[src/rtl/bldc_seq_ctrl.sv]
// BLDC commutation supervisor: synchronises hall sensors, ramps PWM duty toward
// a target, measures hall period and latches invalid-hall / sequence / stall faults.
module bldc_seq_ctrl #(
    parameter int RAMP_DIV    = 256,
    parameter int STALL_LIMIT = 50000
) (
    input  logic        clk,
    input  logic        rst,
    input  logic        enable,
    input  logic [7:0]  duty_target,
    input  logic        H1,
    input  logic        H2,
    input  logic        H3,
    input  logic        clear_fault,
    output logic        pwm_en,
    output logic [7:0]  pwm_in,
    output logic [1:0]  state,
    output logic [1:0]  fault_code,
    output logic [15:0] hall_period
);

    typedef enum logic [1:0] {
        ST_IDLE  = 2'd0,
        ST_RAMP  = 2'd1,
        ST_RUN   = 2'd2,
        ST_FAULT = 2'd3
    } state_t;

    localparam logic [1:0]  FC_NONE    = 2'd0;
    localparam logic [1:0]  FC_INVALID = 2'd1;
    localparam logic [1:0]  FC_SEQ     = 2'd2;
    localparam logic [1:0]  FC_STALL   = 2'd3;
    localparam logic [15:0] PRESC_LAST = 16'(RAMP_DIV - 1);
    localparam logic [15:0] STALL_CNT  = 16'(STALL_LIMIT);
    localparam logic [2:0]  IDX_BAD    = 3'd7;

    // Position of a hall code on the commutation ring; 7 marks 000/111.
    function automatic logic [2:0] ring_idx(input logic [2:0] code);
        case (code)
            3'b101:  ring_idx = 3'd0;
            3'b100:  ring_idx = 3'd1;
            3'b110:  ring_idx = 3'd2;
            3'b010:  ring_idx = 3'd3;
            3'b011:  ring_idx = 3'd4;
            3'b001:  ring_idx = 3'd5;
            default: ring_idx = IDX_BAD;
        endcase
    endfunction

    logic [2:0]  h_meta_q, hall_s_q, hall_q_q;
    logic [1:0]  blank_q, blank_d;
    logic [15:0] period_cnt_q, period_cnt_d;
    logic [15:0] presc_q, presc_d;
    logic [15:0] hall_period_q, hall_period_d;
    logic [7:0]  pwm_in_q, pwm_in_d;
    logic        pwm_en_q, pwm_en_d;
    logic [1:0]  fault_code_q, fault_code_d;
    state_t      state_q, state_d;

    logic [2:0] idx_s, idx_q;
    logic       armed, hall_invalid, edge_known, step_fwd, step_rev;
    logic       legal_edge, seq_err;

    always_comb begin
        idx_s        = ring_idx(hall_s_q);
        idx_q        = ring_idx(hall_q_q);
        armed        = (blank_q == 2'd3);
        hall_invalid = armed && (idx_s == IDX_BAD);
        // Edges out of an invalid code are neither legal nor a sequence error.
        edge_known   = armed && (hall_s_q != hall_q_q) && (idx_s != IDX_BAD) && (idx_q != IDX_BAD);
        step_fwd     = (idx_q == 3'd5) ? (idx_s == 3'd0) : (idx_s == idx_q + 3'd1);
        step_rev     = (idx_s == 3'd5) ? (idx_q == 3'd0) : (idx_q == idx_s + 3'd1);
        legal_edge   = edge_known && (step_fwd || step_rev);
        seq_err      = edge_known && !(step_fwd || step_rev);
    end

    always_comb begin
        state_d       = state_q;
        fault_code_d  = fault_code_q;
        pwm_in_d      = pwm_in_q;
        presc_d       = presc_q;
        hall_period_d = hall_period_q;
        blank_d       = armed ? blank_q : blank_q + 2'd1;
        period_cnt_d  = (period_cnt_q == 16'hFFFF) ? period_cnt_q : period_cnt_q + 16'd1;

        // The captured period includes this clock's increment, so edges N clocks apart read N.
        if (legal_edge) begin
            hall_period_d = period_cnt_d;
            period_cnt_d  = 16'd0;
        end

        case (state_q)
            ST_IDLE: begin
                presc_d = 16'd0;
                if (enable && hall_invalid) begin
                    state_d      = ST_FAULT;
                    fault_code_d = FC_INVALID;
                end else if (enable && armed) begin
                    state_d = ST_RAMP;
                end
            end
            ST_RAMP, ST_RUN: begin
                if (hall_invalid) begin
                    state_d      = ST_FAULT;
                    fault_code_d = FC_INVALID;
                end else if (seq_err) begin
                    state_d      = ST_FAULT;
                    fault_code_d = FC_SEQ;
                end else if (state_q == ST_RUN && period_cnt_q == STALL_CNT) begin
                    state_d      = ST_FAULT;
                    fault_code_d = FC_STALL;
                end else if (!enable) begin
                    state_d = ST_IDLE;
                end else if (state_q == ST_RAMP) begin
                    if (pwm_in_q == duty_target) begin
                        state_d      = ST_RUN;
                        period_cnt_d = 16'd0;
                    end else if (presc_q == PRESC_LAST) begin
                        presc_d  = 16'd0;
                        pwm_in_d = (pwm_in_q < duty_target) ? pwm_in_q + 8'd1 : pwm_in_q - 8'd1;
                    end else begin
                        presc_d = presc_q + 16'd1;
                    end
                end else if (pwm_in_q != duty_target) begin
                    state_d = ST_RAMP;
                    presc_d = 16'd0;
                end
            end
            default: begin
                if (clear_fault && !enable) begin
                    state_d      = ST_IDLE;
                    fault_code_d = FC_NONE;
                end
            end
        endcase

        if (state_d == ST_IDLE || state_d == ST_FAULT) begin
            pwm_in_d = 8'd0;
        end
        pwm_en_d = (state_d == ST_RAMP) || (state_d == ST_RUN);
    end

    always_ff @(posedge clk or posedge rst) begin
        if (rst) begin
            h_meta_q      <= 3'b000;
            hall_s_q      <= 3'b000;
            hall_q_q      <= 3'b000;
            blank_q       <= 2'd0;
            period_cnt_q  <= 16'd0;
            presc_q       <= 16'd0;
            hall_period_q <= 16'd0;
            pwm_in_q      <= 8'd0;
            pwm_en_q      <= 1'b0;
            fault_code_q  <= FC_NONE;
            state_q       <= ST_IDLE;
        end else begin
            h_meta_q      <= {H1, H2, H3};
            hall_s_q      <= h_meta_q;
            hall_q_q      <= hall_s_q;
            blank_q       <= blank_d;
            period_cnt_q  <= period_cnt_d;
            presc_q       <= presc_d;
            hall_period_q <= hall_period_d;
            pwm_in_q      <= pwm_in_d;
            pwm_en_q      <= pwm_en_d;
            fault_code_q  <= fault_code_d;
            state_q       <= state_d;
        end
    end

    assign pwm_en      = pwm_en_q;
    assign pwm_in      = pwm_in_q;
    assign state       = state_q;
    assign fault_code  = fault_code_q;
    assign hall_period = hall_period_q;

endmodule
[config.mk]
export PLATFORM = ihp-sg13g2
export DESIGN_NAME = bldc_seq_ctrl
export DESIGN_NICKNAME = d
export VERILOG_FILES = /design/src/rtl/bldc_seq_ctrl.sv
export SDC_FILE = /design/constraint.sdc
export NUM_CORES = 1
export LEC_CHECK = 0
export BUFFER_PORTS_ARGS = -buffer_cell sg13g2_buf_2
export CAP_MARGIN = 5
export CORE_MARGIN = 25
export CORE_UTILIZATION = 45
export DETAILED_ROUTE_END_ITERATION = 7
export PLACE_DENSITY = 0.78
export SYNTH_ARGS = -nofsm -noshare
export SYNTH_HDL_FRONTEND = slang
export SYNTH_SLANG_ARGS = --single-unit
export TNS_END_PERCENT = 20
[constraint.sdc]
create_clock -name clk -period 1.5 [get_ports clk]
set_input_delay 0.15 -clock clk [delete_from_list [all_inputs] [get_ports clk]]
set_output_delay 0.15 -clock clk [all_outputs]
set_load 0.01 [all_outputs]
==> results.sh, run 1 <==
export IMPL_initial_core_util_pct=45.84
export IMPL_cp_slowest_cell="dfrbpq_2"
export IMPL_drt_wl_total_um=17350
export IMPL_path_common_cell="a221oi_1"
export IMPL_syn_inst=532
export IMPL_status="complete, but fails checks"
export IMPL_gp_congestion=0.5047
export IMPL_dp_hpwl_um=13020
export IMPL_timing_final_max_slew_violations=0
export IMPL_syn_num_nets=547
export IMPL_antenna_cells=0
export IMPL_skew_ns=0.006617
export IMPL_grt_pass1_vias=4264
export IMPL_worstPathRequired_ns=1.73
export IMPL_die_w_um=183.9
export IMPL_crit_chain="xnor2_1 > mux2_1 > o21ai_1 > a221oi_1 > buf_4 > buf_8 > nand2_2 > buf_1 > a221oi_1 > a21o_1"
export IMPL_crit_path_start_kind="flip-flop"
export IMPL_cts_buffers=17
export IMPL_final_antenna_net_count=0
export IMPL_p_per_area_nw_per_um2=561.7
export IMPL_grt_pass1_wl_um=27040
export IMPL_drive_gt1_share_pct=22.45
export IMPL_cpLargestDelayFamily="compound AO/OA/AOI/OAI gates"
export IMPL_rsz0062_at_grt="true"
export IMPL_cts_reportedPaths_clkPinSlew_ns=0.03
export IMPL_clkSinkCount=72
export IMPL_synth_seq_cells=72
export IMPL_avgSynthCellArea_sq_um=15.16
export IMPL_drv_fanout=1
export IMPL_muxShareOfSynthArea_pct=0.9001
export IMPL_path_max_fanout=8
export IMPL_antenna_found_initial=0
export IMPL_ir_drop_v=0.01145
export IMPL_synth_top_cells_by_area="dfrbpq_1 (44%), nand3_1 (4.6%), o21ai_1 (4.3%)"
export IMPL_num_nets_final=686
export IMPL_p_leak_nw=547.8
export IMPL_grt_usage_pct=6.868
export IMPL_synthSimpleGateAreaFrac_pct=29.43
export IMPL_clk_latency_ns=0.34
export IMPL_violations="max-fanout violations, negative setup slack"
export IMPL_cpPeakStageDelay_ns=0.23
export IMPL_arrival_ns=1.79
export IMPL_final_setup_viol_count=11
export IMPL_final_common_cell="buf_1"
export IMPL_max_slew_worst_pin_slew_ns=0.2672
export IMPL_fillers=925
export IMPL_multi_input_area_sq_um=4255
export IMPL_slew_limit_headroom_pct=89.34
export IMPL_root_buffer="buf_4"
export IMPL_num_tap_cells=0
export IMPL_power_mw=5.576
export IMPL_drt_pass1_iter_count=4
export IMPL_end_kind="flip-flop"
export IMPL_vias=4391
export IMPL_core_area_sq_um=17590
export IMPL_fin_util_pct=56.43
export IMPL_fmax_mhz=640.6
export IMPL_area_growth_pct=23.11
export IMPL_drc=0
export IMPL_period_minus_slack_ns=1.561
export IMPL_yosysTopAreaCell="dfrbpq_1"
export IMPL_ys_types=33
export IMPL_grt_max_degree=17
export IMPL_synth_top_area_share_pct=43.74
export IMPL_worst_slack_ns=-0.06099
export IMPL_cp_num_buf_inv=3
export IMPL_hold_worst_slack_ns=0.1308
export IMPL_hp_class="input pin to flip-flop"
export IMPL_synthXorXnorAreaFrac_pct=3.600
export IMPL_htreeDepth=4
export IMPL_tritoncts="done"
export IMPL_portBuffers=43
export IMPL_overflow=0
export IMPL_row_count=35
export IMPL_crit_type="flip-flop to flip-flop"
export IMPL_die_h_um=183.9
export IMPL_die_area_sq_um=33800
export IMPL_synth_seq_area_share_pct=43.74
export IMPL_synth_comb_area_leader="simple AND/OR/NAND/NOR gates"
export IMPL_synth_warning_count=1
export IMPL_maxCapViolations=0
export IMPL_syn_cell_area_sq_um=8063
export IMPL_finalHoldViolations=0
export IMPL_finalCritPeriodShare_pct=104.1
export IMPL_io_pins=44
export IMPL_seqCellArea_sq_um=3540
export IMPL_synth_compound_area_share_pct=15.46
export IMPL_drt_iter0_drc=403
export IMPL_layout_cells_most_common_list="buf_1 (91), dfrbpq_1 (65), buf_2 (54)"
export IMPL_routedWlPerCell_um=25.62
export IMPL_post_drt_via_cell_ratio=6.486
export IMPL_clockBufferDepth=2
[report_power, final]
| part | internal (mW) | switching, mW |
|---|---|---|
| Sequential | 2.92 | 0.129 |
| Combinational | 0.494 | 0.658 |
| Clock | 0.820 | 0.553 |
[final timing paths]
kind	cells after the start	end	start	slack (ns)
max	10	presc_q[4]	hall_s_q[2]	-0.06
min	3	state[1]	enable	0.13
max reg2reg	10	presc_q[4]	hall_s_q[2]	-0.06
min reg2reg	0	hall_s_q[1]	h_meta_q[1]	0.20
max in group asynchronous	5	h_meta_q[2]	rst	0.56
min in group asynchronous	3	pwm_en	rst	0.39
[timing repair]
action,4_1_cts,5_1_grt
pin swaps,11,24
hold buffers,3,1
endpoints found under the setup margin,57,61
resized for setup,22,55
hold endpoints to repair,3,1
setup buffers,4,8
[registers in the layout, summed over array words and instances, names as in the netlist]
register	count
pwm_en	1
state	2
fault_code	2
blank_q	2
hall_s_q	3
hall_q_q	3
period_cnt_q	16
h_meta_q	3
presc_q	16
pwm_in	8
hall_period	16
[synthesized netlist by cell type]
library cell and n:
a22oi_1 3, buf_2 12, a21oi_1 34, nand2b_1 12, buf_4 9, buf_8 1
nor3_1 29, xnor2_1 7, or3_1 3, and4_1 4, dfrbpq_1 72, nand3b_1 2
a221oi_1 12, buf_1 25, nor2b_1 14, nor2_1 27, a21oi_2 3, a21o_1 27
or4_2 4, nor4_1 15, o21ai_1 38, or2_1 8, nand4_1 15, nand2_1 40
nor4_2 1, and3_1 6, nor3_2 1, nand3_1 41, and2_1 22, or4_1 8
inv_1 20, mux2_1 4, xor2_1 13
[cell families after synthesis]
| logic type | after synthesis |
|---|---|
| buf+inv | 67 |
| compound gates | 117 |
| mux | 4 |
| simple gates | 252 |
| flops | 72 |
| xor+xnor | 20 |
[worst register-to-register path: cells and delay by family, from the launching register on]
family | cells | stage delay [ns]
muxes | 1 | 0.14
and+or+nand+nor | 1 | 0.09
AOI/OAI and AO/OA | 4 | 0.51
buffers and inverters | 3 | 0.34
xor gates and xnor gates | 1 | 0.13
DFF | 1 | 0.23
[final cells by class]
type / count / area share, %
multi-input cells: 393 / 42.86
flip-flops and latches: 72 / 35.66
repair buffers: 167 / 15.98
clock buffers: 17 / 3.948
inverters: 20 / 1.115
clock inverters: 8 / 0.4387
[stage by stage]
stage | setup TNS, ns | setup slack (ns) | area, sq um | cells
floorplan | -0.2250 | -0.06175 | 8065 | 532
global placement | -0.01918 | -0.01472 | 8920 | 636
detailed placement | -1.945 | -0.1100 | 8920 | 636
CTS | -0.07084 | -0.02368 | 9522 | 668
global route | -4.605 | -0.1559 | 9927 | 677
finish | -0.2487 | -0.06099 | 9927 | 677
[routing by layer]
metal   part of all wire (%)  vias up  GRT usage [%]  wire length [um]
Metal1                     -     2229              -                 -
Metal2                    57     2045          18.77              9841
Metal3                    40      117          9.706              6926
Metal4                   3.3        0        0.05333               580
Metal5                     0        -              0                 0
Note: power is estimated with default switching activity, not from simulation.
==> inputs of run 2 (changes only) <==
- CORE_MARGIN: 25 -> 24
==> results.sh, run 2 (synthesis gave the netlist of run 1 again) <==
export IMPL_status="complete, but fails checks"
export IMPL_violations="max-fanout violations, negative setup slack"
export IMPL_post_drt_via_cell_ratio=6.510
export IMPL_drc=0
export IMPL_timing_final_max_slew_violations=0
export IMPL_antenna_cells=0
export IMPL_crit_path_start_kind="flip-flop"
export IMPL_htreeDepth=4
export IMPL_die_area_sq_um=33070
export IMPL_drive_gt1_share_pct=21.25
export IMPL_power_mw=5.539
export IMPL_grt_pass1_wl_um=27220
export IMPL_grt_max_degree=17
export IMPL_period_minus_slack_ns=1.560
export IMPL_rrSetupSlack_ns=-0.06
export IMPL_switching_share_pct=23.80
export IMPL_portBuffers=43
export IMPL_num_tap_cells=0
export IMPL_fmax_mhz=641.2
export IMPL_comb_power_share_pct=20.8
export IMPL_timing_rr_start="hall_s_q[2]"
export IMPL_p_leak_nw=524.0
export IMPL_post_dp_cell_area_sq_um=8898
export IMPL_clockBufferDepth=2
export IMPL_crit_type="flip-flop to flip-flop"
export IMPL_die_h_um=181.9
export IMPL_fin_setup_tns_ns=-0.8650
export IMPL_io_pins=44
export IMPL_core_area_sq_um=17150
export IMPL_area_growth_pct=21.06
export IMPL_skew_ns=0.007653
export IMPL_crit_end="hall_period[13]"
export IMPL_drv_fanout=1
export IMPL_path_max_fanout=8
export IMPL_num_nets_final=682
export IMPL_max_slew_worst_pin_slew_ns=0.2319
export IMPL_worst_slack_ns=-0.05966
export IMPL_final_cells=673
export IMPL_grt_pass1_vias=4407
export IMPL_drt_iter0_drc=291
export IMPL_hold_worst_slack_ns=0.08857
export IMPL_end_kind="flip-flop"
export IMPL_p_clk_share_pct=24.6
export IMPL_arrival_ns=1.76
export IMPL_p_per_area_nw_per_um2=567.4
export IMPL_finalCritPeriodShare_pct=104.0
export IMPL_die_w_um=181.9
export IMPL_clkSinkCount=72
export IMPL_tritoncts="done"
export IMPL_slew_limit_headroom_pct=90.75
export IMPL_ir_drop_v=0.01188
export IMPL_gp_congestion=0.5012
export IMPL_drt_wl_total_um=17050
export IMPL_root_buffer="buf_4"
export IMPL_dp_hpwl_um=12580
export IMPL_cts_reportedPaths_clkPinSlew_ns=0.03
export IMPL_design_area_sq_um=9761
export IMPL_routedWlPerCell_um=25.34
export IMPL_overflow=0
export IMPL_grt_usage_pct=6.912
export IMPL_final_antenna_net_count=0
export IMPL_reg2reg_to="hall_period[13]"
export IMPL_antenna_found_initial=0
export IMPL_hp_class="input pin to async pin"
export IMPL_finalHoldViolations=0
export IMPL_p_int_mw=4.220
export IMPL_cts_buffers=17
export IMPL_rr_worst_depth=12
export IMPL_power_switching_mw=1.318
export IMPL_drt_pass1_iter_count=4
export IMPL_dp_cells=634
export IMPL_row_count=34
export IMPL_rsz0062_at_grt="true"
export IMPL_vias=4381
export IMPL_power_frac_seq_pct=54.7
export IMPL_clk_latency_ns=0.34
export IMPL_critPathLaunch="hall_s_q[2]"
export IMPL_layout_cells_most_common_list="buf_1 (81), dfrbpq_1 (68), buf_2 (64)"
export IMPL_final_common_cell="buf_1"
export IMPL_worstPathRequired_ns=1.70
export IMPL_initial_core_util_pct=47.02
export IMPL_maxCapViolations=0
export IMPL_final_setup_viol_count=46
[run 2: power by group through the flow]
stage                     Clock [mW]  Sequential, mW  Combinational [mW]
final                           1.36            3.03                1.15
after detailed placement           0            3.04                1.05
after CTS                       1.38            3.02                1.09
after global placement             0            3.04                1.03
after floorplan                    0            3.05               0.633
after global routing            1.46            3.04                1.27
[run 2: worst min path at each step]
stage	from	end	slack (ns)	cells past startpoint
5_1_grt	rst	blank_q[1]	0.07	2
4_1_cts	rst	pwm_en	0.08	2
6_report	rst	blank_q[1]	0.09	2
3_3_place_gp	h_meta_q[1]	hall_s_q[1]	0.19	0
2_1_floorplan	H3	h_meta_q[0]	0.18	0
3_5_place_dp	h_meta_q[1]	hall_s_q[1]	0.18	0
[run 2: layout make-up]
type                       instances  area, sq um
multi-input combinational        393         4164
fill                             904         7388
clock buffer                      17        391.9
clock inverter                     8        43.55
sequential                        72         3534
inverter                          20        110.7
timing repair buffer             163         1517
[run 2: per-stage QoR]
step | util (%) | worst slack [ns]
after floorplan | - | -0.06175
after global placement | 51.88 | -0.008570
after detailed placement | 51.88 | -0.1147
after CTS | 55.30 | -0.06522
after global routing | 56.92 | -0.1520
final | 56.92 | -0.05966
[run 2: worst max-delay path: stages, from the launching register on]
cell and delay, ns:
dfrbpq_2 0.21, buf_8 0.08, xnor2_1 0.11, mux2_1 0.14, o21ai_1 0.08, a221oi_1 0.14, buf_4 0.16, buf_8 0.08
nand2b_2 0.13, buf_2 0.11, buf_8 0.08, nand2_2 0.05, o21ai_1 0.04
[run 2: timing repair]
action                                  in CTS  in global routing
gates resized for setup                     11                 48
setup buffers                                6                  5
endpoints found under the setup margin      59                 60
endpoints found under the hold margin        3                  0
pin swaps                                    4                 34
hold buffers                                 3                  0
cloned                                       0                  0
[run 2: metal layers]
layer | share of wire [%] | wire length (um) | GRT usage (%)
Metal5 | 0 | 0 | 0
Metal4 | 4.5 | 760 | 0.1344
Metal3 | 40 | 6819 | 9.875
Metal2 | 56 | 9474 | 18.66
==> inputs of run 3 (changes only) <==
- CORE_ASPECT_RATIO: default -> 0.7
- RECOVER_POWER: default -> 25
==> results.sh, run 3 (synthesis gave the netlist of run 1 again) <==
export IMPL_drt_pass1_iter_count=5
export IMPL_clockBufferDepth=2
export IMPL_antenna_cells=0
export IMPL_post_drt_via_cell_ratio=6.623
export IMPL_wl_metal3_um=7822
export IMPL_routedWlPerCell_um=26.57
export IMPL_fmax_mhz=633.5
export IMPL_core_area_sq_um=16920
export IMPL_cts_buffers=17
export IMPL_rsz0062_at_grt="true"
export IMPL_wl_metal4_um=962
export IMPL_rr_worst_depth=9
export IMPL_max_slew_worst_pin_slew_ns=0.2714
export IMPL_worst_slack_ns=-0.07842
export IMPL_antenna_found_initial=0
export IMPL_skew_ns=0.01154
export IMPL_grt_usage_pct=7.187
export IMPL_num_nets_final=698
export IMPL_gp_congestion=0.4832
export IMPL_area_growth_pct=30.02
export IMPL_timing_final_max_slew_violations=0
export IMPL_wl_metal2_um=9447
export IMPL_final_common_cell="buf_1"
export IMPL_die_h_um=160.0
export IMPL_initial_core_util_pct=47.66
export IMPL_violations="max-fanout violations, negative setup slack"
export IMPL_p_leak_nw=482.4
export IMPL_drt_iter0_drc=381
export IMPL_status="complete, but fails checks"
export IMPL_drive_gt1_share_pct=23.95
export IMPL_drc=0
export IMPL_crit_type="flip-flop to flip-flop"
export IMPL_grt_max_degree=17
export IMPL_final_setup_viol_count=25
export IMPL_drt_wl_total_um=18310
export IMPL_clkSinkCount=72
export IMPL_overflow=0
export IMPL_row_count=28
export IMPL_drv_fanout=1
export IMPL_pre_cts_slack_ns=-0.07648
export IMPL_root_buffer="buf_8"
export IMPL_io_pins=44
export IMPL_clk_latency_ns=0.30
export IMPL_dp_hpwl_um=13160
export IMPL_p_per_area_nw_per_um2=621.2
export IMPL_finalHoldViolations=0
export IMPL_tritoncts="done"
export IMPL_ir_drop_v=0.01933
export IMPL_num_tap_cells=0
export IMPL_path_max_fanout=4
export IMPL_htreeDepth=4
export IMPL_layout_cells_most_common_list="buf_1 (92), dfrbpq_1 (65), buf_2 (63)"
export IMPL_fin_setup_tns_ns=-0.5581
export IMPL_grt_pass1_vias=4429
export IMPL_die_area_sq_um=33280
export IMPL_arrival_ns=1.76
export IMPL_slew_limit_headroom_pct=89.18
export IMPL_period_minus_slack_ns=1.578
export IMPL_worstPathRequired_ns=1.68
export IMPL_maxCapViolations=0
export IMPL_crit_path_start_kind="flip-flop"
export IMPL_die_w_um=208.0
export IMPL_final_antenna_net_count=0
export IMPL_finalCritPeriodShare_pct=105.2
export IMPL_vias=4563
export IMPL_end_kind="flip-flop"
export IMPL_grt_pass1_wl_um=27940
export IMPL_hold_worst_slack_ns=0.1269
export IMPL_portBuffers=43
export IMPL_cts_reportedPaths_clkPinSlew_ns=0.03
export IMPL_hp_class="input pin to async pin"
-- run 3: worst max-delay path, cell delays in order, from the launching register on --
cell,delay (ns)
dfrbpq_2,0.19
nand4_1,0.15
buf_1,0.11
nor3_2,0.13
nand4_1,0.18
or2_2,0.21
buf_2,0.10
or4_2,0.21
a21o_1,0.14
a21oi_2,0.06
-- run 3: final cells by class --
class | count | area (sq um)
clock buffers | 17 | 749.3
clock inverters | 8 | 43.55
fillers | 841 | 6434
inverters | 20 | 110.7
multi-input cells | 393 | 4267
flip-flops and latches | 72 | 3540
repair buffers | 179 | 1773
-- run 3: layer usage --
metal / global-route usage [%] / part of all wire (%) / up-vias
Metal2: 17.19 / 52 / 2099
Metal5: 0 / 0.43 / -
Metal1: - / - / 2251
Metal4: 0.4823 / 5.3 / 7
Metal3: 11.64 / 43 / 206
-- run 3: path summary, 6_finish.rpt --
path / from / endpoint / slack (ns)
worst max-delay path: presc_q[3] / pwm_in[6] / -0.08
worst min-delay path: rst / pwm_en / 0.13
worst max register to register: presc_q[3] / pwm_in[6] / -0.08
worst min register to register: h_meta_q[2] / hall_s_q[2] / 0.20
max in group asynchronous: rst / presc_q[3] / 0.80
min in group clk: enable / state[0] / 0.15
-- run 3: power by group --
group	internal, mW	switching (mW)	total, mW
clock	1.61	0.669	2.28
combinational	0.512	0.703	1.22
sequential	2.92	0.0971	3.02
-- run 3: repair_timing --
item / CTS / global route
resized for setup: 25 / 63
pin swaps: 25 / 45
setup buffers: 9 / 16
setup endpoints to repair: 43 / 60
hold endpoints to repair: 3 / 0
hold buffers: 3 / 0
-- run 3: stage by stage --
stage                     cell area [sq um]  std cells  total power [mW]  util [%]
after floorplan                        8065        532             3.687         -
after global placement                 8956        636             4.066     52.94
after detailed placement               8956        636             4.111     52.94
after CTS                             10010        673             6.454     59.16
after global routing                  10480        689             6.782     61.97
final                                 10480        689             6.512     61.97
